### src/rtl/proj_fm_sweep_ctrl.sv
// ---------------------------------------------------------------------------
// proj_fm_sweep_ctrl
//
// Sequencer for the Flajolet-Martin sketch buffer RAM. A job runs three
// phases over the buffer:
//   clear   - writes zero to every entry, one entry per cycle
//   collect - ORs incoming hash-derived bit vectors into entries with a
//             read-modify-write (one update every two cycles at most)
//   drain   - streams every entry out in index order over valid/ready
//
// Ports
//   in_clk, in_rst_n       clock (rising edge), async active-low reset
//   in_start               pulse, begins a job (honoured only when idle)
//   in_upd_valid/idx/bits  update request: OR bits into entry idx
//   out_upd_ready          update accepted when valid && ready
//   in_flush               pulse, ends collect and starts drain
//   ram_addr/wr_en/wr_data RAM address and write port
//   ram_rd_en/rd_data      RAM read port, data arrives the cycle after rd_en
//   out_valid/data/idx     drained entry stream (data/idx registered)
//   in_out_ready           downstream ready
//   out_busy               high whenever a job is in progress
//   out_done               one-cycle pulse at job end
// ---------------------------------------------------------------------------
module proj_fm_sweep_ctrl #(
  parameter int DEPTH  = 16,
  parameter int IDX_W  = $clog2(DEPTH),
  parameter int DATA_W = 32
) (
  input  logic              in_clk,
  input  logic              in_rst_n,
  input  logic              in_start,
  input  logic              in_upd_valid,
  input  logic [IDX_W-1:0]  in_upd_idx,
  input  logic [DATA_W-1:0] in_upd_bits,
  output logic              out_upd_ready,
  input  logic              in_flush,
  output logic [IDX_W-1:0]  ram_addr,
  output logic              ram_wr_en,
  output logic [DATA_W-1:0] ram_wr_data,
  output logic              ram_rd_en,
  input  logic [DATA_W-1:0] ram_rd_data,
  output logic              out_valid,
  output logic [DATA_W-1:0] out_data,
  output logic [IDX_W-1:0]  out_idx,
  input  logic              in_out_ready,
  output logic              out_busy,
  output logic              out_done
);

  typedef enum logic [2:0] {
    ST_IDLE,
    ST_CLEAR,
    ST_COLLECT,
    ST_UPD_WR,
    ST_DRAIN_RD,
    ST_DRAIN_CAP,
    ST_DRAIN_OUT,
    ST_DONE
  } state_e;

  localparam logic [IDX_W-1:0] LAST_IDX = IDX_W'(DEPTH - 1);
  localparam logic [IDX_W-1:0] IDX_ONE  = IDX_W'(1);

  state_e              state_q, state_d;
  logic [IDX_W-1:0]    idx_q, idx_d;            // clear / update / drain index
  logic [DATA_W-1:0]   bits_q, bits_d;          // latched update bits
  logic                flush_pending_q, flush_pending_d;
  logic [DATA_W-1:0]   out_data_q, out_data_d;
  logic [IDX_W-1:0]    out_idx_q, out_idx_d;

  // NOTE: state registers use non-blocking assignments so every flop samples
  // its pre-edge value, independent of block ordering. The RAM itself lives
  // outside this block and is deliberately left untouched by reset.
  always_ff @(posedge in_clk or negedge in_rst_n) begin
    if (!in_rst_n) begin
      state_q         <= ST_IDLE;
      idx_q           <= '0;
      bits_q          <= '0;
      flush_pending_q <= 1'b0;
      out_data_q      <= '0;
      out_idx_q       <= '0;
    end else begin
      state_q         <= state_d;
      idx_q           <= idx_d;
      bits_q          <= bits_d;
      flush_pending_q <= flush_pending_d;
      out_data_q      <= out_data_d;
      out_idx_q       <= out_idx_d;
    end
  end

  // NOTE: every signal driven here gets a default first, so no path through
  // the case statement can leave one unassigned and infer a latch.
  always_comb begin
    state_d         = state_q;
    idx_d           = idx_q;
    bits_d          = bits_q;
    flush_pending_d = flush_pending_q;
    out_data_d      = out_data_q;
    out_idx_d       = out_idx_q;
    ram_addr        = '0;
    ram_wr_en       = 1'b0;
    ram_wr_data     = '0;
    ram_rd_en       = 1'b0;
    out_upd_ready   = 1'b0;
    out_valid       = 1'b0;
    out_done        = 1'b0;

    // A flush arriving before the drain is remembered until collect can
    // service it; in idle and during drain it has no meaning.
    if (in_flush && (state_q inside {ST_CLEAR, ST_COLLECT, ST_UPD_WR})) begin
      flush_pending_d = 1'b1;
    end

    unique case (state_q)
      ST_IDLE: begin
        if (in_start) begin
          idx_d   = '0;
          state_d = ST_CLEAR;
        end
      end

      ST_CLEAR: begin
        ram_wr_en = 1'b1;
        ram_addr  = idx_q;
        idx_d     = idx_q + IDX_ONE;  // wraps to 0 after the last entry
        if (idx_q == LAST_IDX) begin
          state_d = ST_COLLECT;
        end
      end

      ST_COLLECT: begin
        out_upd_ready = 1'b1;
        // An accepted update takes priority; a pending flush waits for the
        // write-back so the drain sees the merged value.
        if (in_upd_valid) begin
          ram_rd_en = 1'b1;
          ram_addr  = in_upd_idx;
          idx_d     = in_upd_idx;
          bits_d    = in_upd_bits;
          state_d   = ST_UPD_WR;
        end else if (flush_pending_q) begin
          flush_pending_d = 1'b0;
          idx_d           = '0;
          state_d         = ST_DRAIN_RD;
        end
      end

      ST_UPD_WR: begin
        // The write lands before the next read can be issued, so repeated
        // updates to one entry always merge against the latest value.
        ram_wr_en   = 1'b1;
        ram_addr    = idx_q;
        ram_wr_data = ram_rd_data | bits_q;
        state_d     = ST_COLLECT;
      end

      ST_DRAIN_RD: begin
        ram_rd_en = 1'b1;
        ram_addr  = idx_q;
        state_d   = ST_DRAIN_CAP;
      end

      ST_DRAIN_CAP: begin
        out_data_d = ram_rd_data;
        out_idx_d  = idx_q;
        state_d    = ST_DRAIN_OUT;
      end

      ST_DRAIN_OUT: begin
        out_valid = 1'b1;
        if (in_out_ready) begin
          if (idx_q == LAST_IDX) begin
            state_d = ST_DONE;
          end else begin
            idx_d   = idx_q + IDX_ONE;
            state_d = ST_DRAIN_RD;
          end
        end
      end

      ST_DONE: begin
        out_done = 1'b1;
        state_d  = ST_IDLE;
      end

      default: begin
        state_d = ST_IDLE;
      end
    endcase
  end

  assign out_data = out_data_q;
  assign out_idx  = out_idx_q;
  assign out_busy = (state_q != ST_IDLE);

endmodule

### config.mk
export PLATFORM = ihp-sg13g2
export DESIGN_NAME = proj_fm_sweep_ctrl
export DESIGN_NICKNAME = d
export VERILOG_FILES = /design/src/rtl/proj_fm_sweep_ctrl.sv
export SDC_FILE = /design/constraint.sdc
export NUM_CORES = 1
export LEC_CHECK = 0
export BUFFER_PORTS_ARGS = -buffer_cell sg13g2_buf_4
export CORE_MARGIN = 22
export CORE_UTILIZATION = 46
export CTS_CLUSTER_DIAMETER = 150
export CTS_CLUSTER_SIZE = 4
export DETAILED_ROUTE_END_ITERATION = 10
export PLACE_DENSITY_LB_ADDON = 0.1
export SLEW_MARGIN = 5
export SYNTH_ARGS = -nofsm -noshare
export SYNTH_HDL_FRONTEND = slang
export SYNTH_SLANG_ARGS = --single-unit
### constraint.sdc
create_clock -name in_clk -period 1.1 [get_ports in_clk]
set_input_delay 0.33 -clock in_clk [delete_from_list [all_inputs] [get_ports in_clk]]
set_output_delay 0.33 -clock in_clk [all_outputs]
set_load 0.005 [all_outputs]
### ihp-sg13g2_excerpts/config.mk
# Some lines of ihp-sg13g2/config.mk
# The design's config.mk overrides what is set with ?=.
export DONT_USE_CELLS += \
sg13g2_lgcp_1 \
sg13g2_sighold \
sg13g2_slgcp_1 \
sg13g2_dfrbp_2
export IO_PLACER_V ?= Metal2
export IO_PLACER_H ?= Metal3
export CORE_MARGIN ?= 17.5
export PLACE_DENSITY ?= 0.65
export MIN_ROUTING_LAYER    ?= Metal2
export MAX_ROUTING_LAYER    ?= Metal5
### ihp-sg13g2_excerpts/tech.lef
# Some lines of ihp-sg13g2/lef/sg13g2_tech.lef
LAYER Metal1
  TYPE ROUTING ;
  DIRECTION HORIZONTAL ;
  PITCH 0.42 ;
  WIDTH 0.16 ;
END Metal1
LAYER Metal2
  TYPE ROUTING ;
  DIRECTION VERTICAL ;
  PITCH 0.48 ;
  WIDTH 0.20 ;
END Metal2
LAYER Metal3
  TYPE ROUTING ;
  DIRECTION HORIZONTAL ;
  PITCH 0.42 ;
  WIDTH 0.20 ;
END Metal3
LAYER Metal4
  TYPE ROUTING ;
  DIRECTION VERTICAL ;
  PITCH 0.48 ;
  WIDTH 0.20 ;
END Metal4
LAYER Metal5
  TYPE ROUTING ;
  DIRECTION HORIZONTAL ;
  PITCH 0.42 ;
  WIDTH 0.20 ;
END Metal5
# Some lines of ihp-sg13g2/lef/sg13g2_stdcell.lef
SITE CoreSite
  CLASS CORE ;
  SIZE 0.48 BY 3.78 ;
END CoreSite
### ihp-sg13g2_excerpts/setRC.tcl
# Some lines of ihp-sg13g2/setRC.tcl
# Resistance in kohm and capacitance in pF, per um of wire. Final timing uses extracted values instead.
set_layer_rc -layer Metal2 -resistance 2.53519E-03 -capacitance 1.69121E-04
set_layer_rc -layer Metal3 -resistance 1.54329E-03 -capacitance 1.82832E-04
set_layer_rc -layer Metal4 -resistance 6.31424E-04 -capacitance 1.66454E-04
set_layer_rc -layer Metal5 -resistance 6.84051E-04 -capacitance 8.57431E-05
set_wire_rc -signal -resistance 2.07259E-03 -capacitance 1.73072E-04
set_wire_rc -clock -resistance 2.48603E-03 -capacitance 1.44812E-04
### ihp-sg13g2_excerpts/cells.lib
/* An excerpt, not the whole library; the values are those that the flow read. Cells: for some kinds
   of gate, the type with the most total area after synthesis (run 1). Some cells of the worst setup
   path after layout (run 1) are included. Some of that path's arcs have their delay table, with
   only the index points near the path's slews and loads. Further tables are examples, with their
   first few index points only. Other cells, attributes and tables are omitted. */
/* ihp-sg13g2/lib/sg13g2_stdcell_typ_1p20V_25C.lib */
library (sg13g2_stdcell_typ_1p20V_25C) {
  delay_model : table_lookup;
  capacitive_load_unit (1,pf);
  leakage_power_unit : "1pW";
  time_unit : "1ns";
  voltage_unit : "1V";
  nom_temperature : 25;
  nom_voltage : 1.2;
  operating_conditions (sg13g2_stdcell_typ_1p20V_25C) {
    process : 1;
    temperature : 25;
    voltage : 1.2;
  }
  power_lut_template (POWER_7x7ds1) {
    variable_1 : input_transition_time;
    variable_2 : total_output_net_capacitance;
  }
  lu_table_template (TIMING_DELAY_7x7ds1) {
    variable_1 : input_net_transition;
    variable_2 : total_output_net_capacitance;
  }
  power_lut_template (passive_POWER_7x1ds1) {
    variable_1 : input_transition_time;
  }
  cell (sg13g2_buf_8) {
    area : 23.5872;
    pin (X) {
      direction : "output";
      function : "A";
      max_capacitance : 2.4;
      timing () {
        related_pin : "A";
        timing_sense : positive_unate;
        timing_type : combinational;
        cell_fall (TIMING_DELAY_7x7ds1) {
          index_1 ("0.0186, 0.0966, 0.174");
          index_2 ("0.001, 0.1872");
          values ( \
            "0.0630408, 0.128584", \
            "0.100198, 0.166951", \
            "0.124937, 0.193854" \
          );
        }
      }
    }
    pin (A) {
      direction : "input";
      capacitance : 0.00856578;
    }
  }
  cell (sg13g2_dfrbpq_1) {
    area : 48.9888;
    cell_leakage_power : 510.516;
    pin (Q) {
      direction : "output";
      function : "IQ";
      max_capacitance : 0.3;
    }
    pin (CLK) {
      direction : "input";
      capacitance : 0.00276968;
      internal_power () {
        rise_power (passive_POWER_7x1ds1) {
          index_1 ("0.0186, 0.0966");
          values ( \
            "0.0110468, 0.0106605" \
          );
        }
      }
    }
    pin (D) {
      direction : "input";
      capacitance : 0.00141962;
    }
    pin (RESET_B) {
      direction : "input";
      capacitance : 0.00508666;
    }
    ff (IQ,IQN) {
      clear : "RESET_B'";
      clocked_on : "CLK";
      next_state : "D";
    }
  }
  cell (sg13g2_dfrbpq_2) {
    area : 50.8032;
    pin (Q) {
      direction : "output";
      function : "IQ";
      max_capacitance : 0.6;
      timing () {
        related_pin : "CLK";
        timing_sense : non_unate;
        timing_type : rising_edge;
        cell_rise (TIMING_DELAY_7x7ds1) {
          index_1 ("0.0186, 0.0966");
          index_2 ("0.001, 0.0468");
          values ( \
            "0.167479, 0.239245", \
            "0.205028, 0.276785" \
          );
        }
      }
    }
    pin (CLK) {
      direction : "input";
      capacitance : 0.00277906;
    }
    pin (D) {
      direction : "input";
      capacitance : 0.00142328;
    }
    pin (RESET_B) {
      direction : "input";
      capacitance : 0.00513072;
    }
    ff (IQ,IQN) {
      clear : "RESET_B'";
      clocked_on : "CLK";
      next_state : "D";
    }
  }
  cell (sg13g2_mux2_1) {
    area : 18.144;
    cell_leakage_power : 246.339;
    pin (X) {
      direction : "output";
      function : "(!S*A0)+(S*A1)";
      max_capacitance : 0.3;
      internal_power () {
        related_pin : "S";
        rise_power (POWER_7x7ds1) {
          index_1 ("0.0186, 0.0966, 0.174");
          index_2 ("0.001, 0.0234");
          values ( \
            "0.00907677, 0.00945737", \
            "0.00898543, 0.00934673", \
            "0.00895423, 0.00924473" \
          );
        }
      }
    }
    pin (A0) {
      direction : "input";
      capacitance : 0.00278055;
    }
    pin (A1) {
      direction : "input";
      capacitance : 0.00288461;
    }
    pin (S) {
      direction : "input";
      capacitance : 0.00505031;
    }
  }
  cell (sg13g2_nand2_2) {
    area : 10.8864;
    pin (Y) {
      direction : "output";
      function : "!(A*B)";
      max_capacitance : 0.6;
      timing () {
        related_pin : "B";
        timing_sense : negative_unate;
        timing_type : combinational;
        cell_fall (TIMING_DELAY_7x7ds1) {
          index_1 ("0.0186, 0.0966, 0.174");
          index_2 ("0.001, 0.0468, 0.078");
          values ( \
            "0.0335398, 0.133185, 0.199677", \
            "0.0573555, 0.170153, 0.237361", \
            "0.0707263, 0.201703, 0.271956" \
          );
        }
      }
    }
    pin (A) {
      direction : "input";
      capacitance : 0.00559162;
    }
    pin (B) {
      direction : "input";
      capacitance : 0.00571313;
    }
  }
  cell (sg13g2_nand2b_2) {
    area : 14.5152;
    pin (Y) {
      direction : "output";
      function : "!(!A_N*B)";
      max_capacitance : 0.6;
      timing () {
        related_pin : "A_N";
        timing_sense : positive_unate;
        timing_type : combinational;
        cell_fall (TIMING_DELAY_7x7ds1) {
          index_1 ("0.0186, 0.0966");
          index_2 ("0.001, 0.0468");
          values ( \
            "0.0842136, 0.188233", \
            "0.122387, 0.226631" \
          );
        }
      }
    }
    pin (A_N) {
      direction : "input";
      capacitance : 0.00219968;
    }
    pin (B) {
      direction : "input";
      capacitance : 0.00561566;
    }
  }
  cell (sg13g2_nor2_1) {
    area : 7.2576;
    cell_leakage_power : 82.9235;
    pin (Y) {
      direction : "output";
      function : "!(A+B)";
      max_capacitance : 0.3;
    }
    pin (A) {
      direction : "input";
      capacitance : 0.00304068;
    }
    pin (B) {
      direction : "input";
      capacitance : 0.00291906;
    }
  }
  cell (sg13g2_nor2_2) {
    area : 10.8864;
    pin (Y) {
      direction : "output";
      function : "!(A+B)";
      max_capacitance : 0.3;
      timing () {
        related_pin : "B";
        timing_sense : negative_unate;
        timing_type : combinational;
        cell_rise (TIMING_DELAY_7x7ds1) {
          index_1 ("0.0186, 0.0966");
          index_2 ("0.001, 0.0234, 0.039");
          values ( \
            "0.0310609, 0.0993172, 0.144975", \
            "0.0515849, 0.133242, 0.179925" \
          );
        }
      }
    }
    pin (A) {
      direction : "input";
      capacitance : 0.00580332;
    }
    pin (B) {
      direction : "input";
      capacitance : 0.00560432;
    }
  }
}
Cells and area after synthesis (run 1), for the excerpt's cell types.
Instances and area: dfrbpq_1 (number 76, area of all instances 3723.1 um2); mux2_1 (number 68, area of all instances 1233.8 um2); nor2_1 (number 73, area of all instances 529.8 um2); buf_8 (number 10, area of all instances 235.9 um2); nand2b_2 (number 1, area of all instances 14.5 um2); nor2_2 (number 1, area of all instances 10.9 um2); other types (20) (number 80, area of all instances 759.9 um2); total (number 309, area of all instances 6507.9 um2).

Worst setup path after layout (run 1), arc by arc. With extracted wires. A load is pins plus wire; the timer also models wire resistance, so a delay can differ from the table's value at that load.

Path kind: register to output. Clock arrival at the launching flip-flop: 0.3294 ns.

Arcs: dfrbpq_2 (pins CLK to Q, edge in and out rise to rise, wire delay to the input 0.0000 ns, input transition 0.0324 ns, load 0.0187 pF, cell delay 0.2017 ns, output arrival 0.5311 ns); nand2_2 (pins B to Y, edge in and out rise to fall, wire delay to the input 0.0002 ns, input transition 0.0503 ns, load 0.0055 pF, cell delay 0.0535 ns, output arrival 0.5848 ns); nand2b_2 (pins A_N to Y, edge in and out fall to fall, wire delay to the input 0.0000 ns, input transition 0.0337 ns, load 0.0212 pF, cell delay 0.1374 ns, output arrival 0.7222 ns); buf_8 (pins A to X, edge in and out fall to fall, wire delay to the input 0.0003 ns, input transition 0.0760 ns, load 0.0797 pF, cell delay 0.1172 ns, output arrival 0.8398 ns); buf_8 (pins A to X, edge in and out fall to fall, wire delay to the input 0.0015 ns, input transition 0.0459 ns, load 0.0231 pF, cell delay 0.0838 ns, output arrival 0.9251 ns); nor2_2 (pins B to Y, edge in and out fall to rise, wire delay to the input 0.0003 ns, input transition 0.0247 ns, load 0.0152 pF, cell delay 0.0765 ns, output arrival 1.0018 ns); buf_8 (pins A to X, edge in and out rise to rise, wire delay to the input 0.0003 ns, input transition 0.0788 ns, load 0.0095 pF, cell delay 0.0884 ns, output arrival 1.0906 ns).

Arrival time: 1.0907 ns. Data required time: 0.7700 ns. Setup slack: -0.3207 ns.

==> results of run 1 <==
-- per-layer routing --
metal,GRT usage,vias to the layer above
Metal1,-,1577
Metal2,0.2235,1317
Metal3,0.1186,57
Metal4,0.0006930,0
Metal5,0,-
-- logic make-up after synthesis --
logic type,count (synthesis),share of synthesized area
AO/OA/AOI/OAI,34,0.05097
AND/OR/NAND/NOR,110,0.1347
flip-flops,76,0.5721
multiplexers,69,0.1927
buffers and inverters,20,0.04963
-- cell type report --
| type | count | area, µm² | area share |
|---|---|---|---|
| inverter | 2 | 16.33 | 0.001538 |
| sequential | 76 | 3729 | 0.3512 |
| timing repair buffer | 227 | 3847 | 0.3623 |
| multi-input combinational | 213 | 2613 | 0.2461 |
| clock inverter | 4 | 21.77 | 0.002051 |
| clock buffer | 17 | 391.9 | 0.03691 |
-- flip-flops by register name, summed over array words and instances (netlist names) --
| signal | flops |
|---|---|
| bits_q | 32 |
| flush_pending_q | 1 |
| idx_q | 4 |
| out_data | 32 |
| out_idx | 4 |
| state_q | 3 |
-- critical path, cell delays in order (launching register included) --
cell,delay (ns)
dfrbpq_2,0.20
nand2_2,0.05
nand2b_2,0.14
buf_8,0.12
buf_8,0.08
nor2_2,0.08
buf_8,0.09
-- power by group through the flow --
stage	Clock, mW	Combinational [mW]	Sequential, mW
6_report	1.84	5.56	6.18
3_3_place_gp	0	4.15	6.16
4_1_cts	1.87	4.83	6.17
5_1_grt	1.97	5.92	6.30
2_1_floorplan	0	2.14	6.01
3_5_place_dp	0	4.23	6.18
-- synth_stat cells (all sizes together) --
library cell,instances
nor2,74
o21ai,17
mux2,69
buf,18
nand3b,2
a21o,2
nand2b,3
or2,3
and2,6
and4,1
or3,1
a22oi,9
inv,2
nand2,11
nor2b,5
dfrbpq,76
nand3,4
a21oi,6
-- repair_timing --
| item | in CTS | in global routing |
|---|---|---|
| pin swaps | 24 | 27 |
| setup endpoints to repair | 81 | 94 |
| setup buffers | 8 | 17 |
| cloned | 0 | 0 |
| resized for setup | 71 | 65 |
-- how the worst min path moves through the flow --
stage / startpoint / to / slack, ns
final: in_upd_bits[5] / bits_q[5] / 0.19
after global routing: in_upd_bits[29] / bits_q[29] / 0.16
after CTS: in_upd_bits[18] / bits_q[18] / 0.17
after detailed placement: flush_pending_q / flush_pending_q / 0.31
after global placement: flush_pending_q / flush_pending_q / 0.30
after floorplan: flush_pending_q / flush_pending_q / 0.28
==> run_results.csv, run 1 <==
group,metric,value,unit
power,vdd_drop_max,19.46,mV
cts,cts_buffers,17,
floorplan,tap_cells,0,
worst_setup_path,rrSetupSlack,-0.09,ns
timing,finalHoldViolations,0,
timing,finalCriticalPeriod,1.421,ns
floorplan,fp.dieArea,0.02655,mm²
routing,drt_iter0_markers,151,
timing,slew_viol_final,0,
worst_setup_path,crit_end,"ram_wr_data[22]",
worst_setup_path,endpoint_kind,"primary output",
timing,hold_ws,0.1865,ns
synth,yosysTopAreaCell,"dfrbpq_1",
min_path,min_path_cells,2,
worst_setup_path,crit_required,0.77,ns
routing,wl_metal2,9577,µm
cells_and_area,final_core_util,0.7643,
cts,htree_levels,4,
status,status,"finished with violations",
routing,wl,16600,µm
routing,antenna_left,0,
place,place_congestion,0.5310,
cells_and_area,num_antenna_cells,0,
global_route,grt_pass1_wl,23790,µm
place,place_area,0.009068,mm²
synth,syn_nets,383,
floorplan,num_rows,31,
global_route,grt.overflow.total,0,
power,pwr-share-comb,0.409,
power,switching_share,0.2311,
routing,drcViolationCount,0,
floorplan,dieHeight,162.9,µm
timing,fin_tns_setup,-13.23,ns
job,maxCapViolations,0,
cts,holdBufCountCts,0,
timing,setup_slack,-0.3207,ns
synth,synth.distinct_cells,26,
synth,ys_seq_area_frac,0.5721,
cells_and_area,fin_area,0.01062,mm²
synth,yosysWarnings,1,
power,power_density,1279,mW/mm²
global_route,grt_pass1_vias,3124,
power,pwr-share-seq,0.455,
cells_and_area,fillerInstances,512,
routing,dr_wl_metal4,372,µm
synth,synth_top_area_frac,0.5721,
worst_setup_path,reg2reg_depth,9,
worst_setup_path,criticalPathCategory,"flip-flop to primary output",
cells_and_area,nets,611,
synth,yosys-top-cells-area,"dfrbpq_1, mux2_1, nor2_1",
worst_setup_path,cp-startpoint,"state_q[0]",
synth,ys_seq_elements,76,
worst_setup_path,r2r-end,"idx_q[2]",
synth,synth_area,0.006508,mm²
synth,avgSynthCellArea,21.06,µm²
cts,cts_sinks,76,
place,pre_cts_ws,-0.2027,ns
timing,period_share,1.292,
cts,cts_tree,"done",
global_route,grt_max_degree,17,
floorplan,pin_count,152,
power,intPower,10.44,mW
power,p_sw,3.138,mW
routing,num_vias,2951,
cells_and_area,area_growth,63.15,%
timing,drv_fanout,1,
cts,insertion_delay,0.33,ns
floorplan,die_w,162.9,µm
global_route,grtUsageTotal,0.08247,
min_path,hp-class,"input pin to flip-flop",
routing,dr.pass1.iters,4,
timing,relSlewSlack,0.9061,
floorplan,floorplan.initialDensity,0.4685,
timing,finalClockSkew,0.003225,ns
place,dp_cells,498,
power,clkPwrFrac,0.136,
timing,finalSetupViolCount,77,
worst_setup_path,startpoint_type,"flip-flop",
power,p_leak,340.8,nW
power,power,13.58,mW
timing,tightestPinTransition,0.2355,ns
place,port-buffer-count,151,
floorplan,core_area,0.01389,mm²
routing,wl_per_cell,30.80,µm
place,place_hpwl,12940,µm
synth,syn-instance-count,309,
routing,metal3_length,6653,µm
cells_and_area,final_cell_mix,"buf_4, dfrbpq_1, buf_8, mux2_1",
cells_and_area,finalNonFillerCells,539,
timing,rsz0062_at_grt,"yes",
cts,clkTransAtPathRegs,0.03,ns
cells_and_area,drive_gt1_frac,0.4917,
worst_setup_path,worstPathMaxFanout,6,
status,failed_checks,"fanout limit, setup timing",
cells_and_area,layout_commonest_cell,"buf_4",
cts,clock_path_buffers,2,
cts,root_buffer,"buf_4",
global_route,antenna_found_initial,0,
timing,fmax,703.9,MHz
routing,vias_per_cell,5.475,
worst_setup_path,reg2reg_from,"state_q[1]",
routing,dr.max_layer_used,"Metal4",
worst_setup_path,cp_data_arrival_time,1.09,ns
No activity file was read; power rests on OpenSTA's default activity.
==> run 2: changes to the inputs <==
--- a/config.mk
+++ b/config.mk
@@ -12,6 +12,7 @@
 export CTS_CLUSTER_SIZE = 4
 export DETAILED_ROUTE_END_ITERATION = 10
 export PLACE_DENSITY_LB_ADDON = 0.1
+export SKIP_CTS_REPAIR_TIMING = 1
 export SLEW_MARGIN = 5
 export SYNTH_ARGS = -nofsm -noshare
 export SYNTH_HDL_FRONTEND = slang
==> run 2 against run 1 <==
Compared with the run above:
- the run still ends with fanout limit, setup timing unresolved
- clock power is essentially flat
- fmax fell by 0.17%
- non-clock buffer count down 5
- flip-flop and latch count stayed put
- register-to-register slack improved by 0.02 ns
- die area stayed put
- critical path type unchanged
- critical endpoint unchanged
- largest cell class is now registers
- highest routed layer is now Metal5
==> run_results.csv, run 2 (synthesized netlist as in run 1, its figures left out) <==
group,metric,value,unit
status,status,"finished with violations",
status,failed_checks,"fanout limit, setup timing",
global_route,grt_max_degree,17,
cells_and_area,final_cell_mix,"buf_4, dfrbpq_1, buf_8, mux2_1",
timing,period_share,1.294,
routing,wl_per_cell,30.58,µm
cts,insertion_delay,0.33,ns
timing,setup_slack,-0.3230,ns
cells_and_area,multi_input_area,0.002609,mm²
timing,fmax,702.7,MHz
floorplan,dieHeight,162.9,µm
timing,rsz0062_at_grt,"yes",
worst_setup_path,cp_data_arrival_time,1.09,ns
worst_setup_path,endpoint_kind,"primary output",
routing,wl,16330,µm
worst_setup_path,crit_required,0.77,ns
place,place_hpwl,12940,µm
routing,antenna_left,0,
job,maxCapViolations,0,
worst_setup_path,worstPathCellList,"nand2_2 > nand2b_2 > buf_8 > buf_8 > nor2_2 > buf_8",
timing,slew_viol_final,0,
routing,num_vias,2975,
worst_setup_path,path_buf_inv,3,
cells_and_area,layout_commonest_cell,"buf_4",
power,p_leak,349.5,nW
routing,vias_per_cell,5.571,
cells_and_area,nets,606,
cts,cts_sinks,76,
power,power_density,1280,mW/mm²
cells_and_area,area_growth,58.07,%
place,place_congestion,0.5310,
power,power,13.17,mW
cts,cts_tree,"done",
place,port-buffer-count,151,
floorplan,floorplan.initialDensity,0.4685,
cells_and_area,fin_area,0.01029,mm²
timing,finalCriticalPeriod,1.423,ns
floorplan,fp.dieArea,0.02655,mm²
floorplan,pin_count,152,
global_route,antenna_found_initial,0,
timing,finalHoldViolations,0,
timing,finalClockSkew,0.004145,ns
worst_setup_path,cpLargestDelayFamily,"buffers and inverters",
global_route,grt.overflow.total,0,
routing,drt_iter0_markers,157,
place,place_area,0.009068,mm²
floorplan,tap_cells,0,
cts,clock_path_buffers,2,
floorplan,num_rows,31,
place,dp_cells,498,
cts,root_buffer,"buf_4",
cells_and_area,finalNonFillerCells,534,
timing,tightestPinTransition,0.2367,ns
worst_setup_path,cp_slowest_cell,"dfrbpq_2",
power,vdd_drop_max,24.55,mV
global_route,grt_pass1_wl,23230,µm
cts,htree_levels,4,
floorplan,core_area,0.01389,mm²
worst_setup_path,criticalPathCategory,"flip-flop to primary output",
global_route,grt_pass1_vias,3110,
routing,dr_wl_metal4,270,µm
cells_and_area,drive_gt1_frac,0.4831,
timing,drv_fanout,1,
timing,finalSetupViolCount,77,
cts,cts_buffers,17,
cells_and_area,regArea,0.003729,mm²
worst_setup_path,startpoint_type,"flip-flop",
timing,relSlewSlack,0.9056,
place,pre_cts_ws,-0.2027,ns
routing,metal3_length,6672,µm
cells_and_area,final_core_util,0.7405,
worst_setup_path,cp_common_cell,"buf_8",
worst_setup_path,worstPathMaxFanout,7,
cells_and_area,num_antenna_cells,0,
worst_setup_path,slowest_delay,0.20,ns
cells_and_area,fillerInstances,547,
min_path,hp-class,"input pin to flip-flop",
global_route,grtUsageTotal,0.08014,
routing,dr.pass1.iters,4,
worst_setup_path,rrSetupSlack,-0.07,ns
routing,drcViolationCount,0,
cts,clkTransAtPathRegs,0.03,ns
routing,wl_metal2,9385,µm
floorplan,die_w,162.9,µm
run 2: layer usage:
| layer | global-route usage | part of all wire | vias up |
|---|---|---|---|
| Metal5 | 0 | 0.00012 | - |
| Metal4 | 0.0006930 | 0.017 | 2 |
| Metal2 | 0.2121 | 0.57 | 1346 |
| Metal3 | 0.1191 | 0.41 | 60 |
| Metal1 | - | - | 1567 |
run 2: metrics by stage:
stage / setup TNS (ns) / hold WS [ns]
after floorplan: 0 / 0.2774
after global placement: -3.748 / 0.3039
after detailed placement: -3.786 / 0.3059
after CTS: -15.31 / 0.1745
after global routing: -17.77 / 0.1609
final: -12.67 / 0.1905
run 2: final timing paths:
path,start,end,cells past startpoint
setup reg to reg,state_q[1],idx_q[2],9
hold / removal,in_upd_bits[5],bits_q[5],2
max in group asynchronous,in_rst_n,bits_q[4],2
hold reg to reg,flush_pending_q,flush_pending_q,2
min in group asynchronous,in_rst_n,bits_q[1],1
setup / recovery,state_q[0],ram_wr_data[22],6
run 2: final cells by class:
cell class                      instances  area share
Sequential cell                        76      0.3624
Timing Repair Buffer                  222      0.3425
Multi-Input combinational cell        213      0.2536
Clock buffer                           17     0.03810
Clock inverter                          4    0.002116
Inverter                                2    0.001235
run 2: power by group:
part / internal, mW / total, mW / switching, mW
registers: 5.62 / 6.17 / 0.550
clock network: 1.10 / 1.83 / 0.724
logic: 3.39 / 5.17 / 1.78
total: 10.1 / 13.2 / 3.05
==> run 3: changes to the inputs <==
--- a/config.mk
+++ b/config.mk
@@ -12,6 +12,7 @@
 export CTS_CLUSTER_SIZE = 4
 export DETAILED_ROUTE_END_ITERATION = 10
 export PLACE_DENSITY_LB_ADDON = 0.1
+export SETUP_SLACK_MARGIN = 0.3
 export SKIP_CTS_REPAIR_TIMING = 1
 export SLEW_MARGIN = 5
 export SYNTH_ARGS = -nofsm -noshare
==> constraint.sdc (replaced) <==
create_clock -name in_clk -period 1.72 [get_ports in_clk]
set_input_delay 0.516 -clock in_clk [delete_from_list [all_inputs] [get_ports in_clk]]
set_output_delay 0.516 -clock in_clk [all_outputs]
set_load 0.005 [all_outputs]
==> run 3 against run 2 <==
Compared with the run above:
- the run ends with fanout limit unresolved
- register-to-register slack better by 0.49 ns
- flip-flop and latch count is the same
- via count shrank 1.3%
- critical path depth unchanged
- core utilization is 4.4 points lower
- worst hold slack gained 0.13 ns
- sequential power down 36%
- first-iteration DRC count decreased by 3.8%
- global-route usage shrank 0.15 points
- final cell count down 3.6%
- sequential share of layout area is 2.3 points higher
- die area did not move
==> run_results.csv, run 3 (synthesized netlist as in run 1, its figures left out) <==
group,metric,value,unit
routing,vias_per_cell,5.703,
cells_and_area,num_antenna_cells,0,
worst_setup_path,reg2reg_depth,6,
cells_and_area,area_growth,48.65,%
routing,drcViolationCount,0,
floorplan,die_w,162.9,µm
timing,period_share,0.9481,
place,place_hpwl,12450,µm
worst_setup_path,cp_slowest_cell,"dfrbpq_2",
routing,drt_iter0_markers,151,
timing,finalSetupViolCount,0,
timing,finalCriticalPeriod,1.631,ns
timing,rsz0062_at_grt,"yes",
global_route,antenna_found_initial,0,
floorplan,floorplan.initialDensity,0.4685,
status,failed_checks,"fanout limit",
timing,tightestPinTransition,0.3196,ns
routing,wl_per_cell,30.49,µm
cts,cts_buffers,17,
cells_and_area,nets,587,
worst_setup_path,worstPathMaxFanout,6,
worst_setup_path,cp_data_arrival_time,1.11,ns
floorplan,dieHeight,162.9,µm
global_route,grt.overflow.total,0,
status,status,"finished with violations",
floorplan,fp.dieArea,0.02655,mm²
cts,root_buffer,"buf_4",
timing,finalHoldViolations,0,
global_route,grt_pass1_vias,3137,
power,power_density,831.6,mW/mm²
worst_setup_path,worstPathCellList,"buf_8 > buf_16 > nor2b_2 > nand2_1 > o21ai_1 > buf_4",
floorplan,core_area,0.01389,mm²
cells_and_area,layout_commonest_cell,"buf_4",
timing,finalClockSkew,0.002391,ns
cts,htree_levels,4,
worst_setup_path,endpoint_kind,"primary output",
cts,cts_sinks,76,
timing,hold_ws,0.3158,ns
floorplan,pin_count,152,
timing,drv_fanout,1,
cts,clkTransAtPathRegs,0.03,ns
worst_setup_path,slowest_delay,0.21,ns
routing,antenna_left,0,
cts,clock_path_buffers,2,
min_path,min_path_cells,1,
min_path,hp-class,"flip-flop to flip-flop",
cells_and_area,finalNonFillerCells,515,
power,p_leak,359.5,nW
timing,slew_viol_final,0,
place,place_congestion,0.5407,
routing,num_vias,2937,
power,vdd_drop_max,12.14,mV
routing,dr.pass1.iters,4,
worst_setup_path,criticalPathCategory,"flip-flop to primary output",
routing,wl,15700,µm
timing,fmax,613.2,MHz
cells_and_area,drive_gt1_frac,0.4563,
worst_setup_path,startpoint_type,"flip-flop",
timing,relSlewSlack,0.8725,
floorplan,num_rows,31,
cells_and_area,fillerInstances,634,
place,port-buffer-count,151,
worst_setup_path,crit_required,1.20,ns
job,maxCapViolations,0,
global_route,grt_max_degree,17,
cts,insertion_delay,0.33,ns
place,dp_cells,480,
cts,cts_tree,"done",
floorplan,tap_cells,0,
global_route,grt_pass1_wl,22870,µm
global_route,grtUsageTotal,0.07859,
cells_and_area,final_cell_mix,"buf_4, dfrbpq_1, mux2_1, nor2_1, buf_8",
-- run 3: cell count changes in the layout (fill, tap and decap cells not counted) --
cell / delta
nand2b_1: +1
inv_4: +1
buf_8: -37
nor2_2: -6
nand2b_2: -1
nor2_1: +6
inv_2: -1
buf_4: +21
buf_1: -3
-- run 3: critical path: cells and delay by family, from the launching register on --
kind,cells,cell delay [ns]
AO/OA/AOI/OAI,1,0.07
buffers and inverters,3,0.29
flip-flops,1,0.21
AND/OR/NAND/NOR,2,0.23
-- run 3: layout make-up --
class | count | area, µm² | area share
sequential | 76 | 3729 | 0.3854
timing repair buffer | 203 | 2934 | 0.3033
multi-input combinational | 213 | 2582 | 0.2669
clock buffer | 17 | 391.9 | 0.04051
clock inverter | 4 | 21.77 | 0.002251
inverter | 2 | 16.33 | 0.001688
-- run 3: per-stage QoR --
step             util  power, mW  setup WS, ns  TNS [ns]  instance area, µm²
6_report       0.6964      8.045       0.08930         0                9674
5_1_grt        0.6964      8.448       0.01538         0                9674
4_1_cts        0.6576      7.620       -0.1140    -1.999                9136
3_5_place_dp   0.6278      6.432       0.03547         0                8722
3_3_place_gp   0.6278      6.376        0.1019         0                8722
2_1_floorplan       -      5.213        0.3344         0                6508
-- run 3: metal layers --
metal / routed length, µm / track usage / vias up
Metal1: - / - / 1532
Metal2: 8766 / 0.2017 / 1364
Metal3: 6756 / 0.1222 / 41
Metal4: 178 / 0 / 0
Metal5: 0 / 0 / -
-- run 3: worst paths after layout --
kind,from,to,slack (ns)
max in group asynchronous,in_rst_n,bits_q[11],0.88
hold / removal,bits_q[5],bits_q[5],0.32
hold reg to reg,bits_q[5],bits_q[5],0.32
setup reg to reg,state_q[1],idx_q[2],0.42
min in group asynchronous,in_rst_n,out_data[1],0.38
setup / recovery,state_q[0],ram_addr[1],0.09
-- run 3: where the power goes --
group	switching [mW]	total [mW]	internal, mW
clock network	0.460	1.17	0.707
logic	1.07	2.95	1.88
registers	0.338	3.93	3.59
total	1.86	8.04	6.18
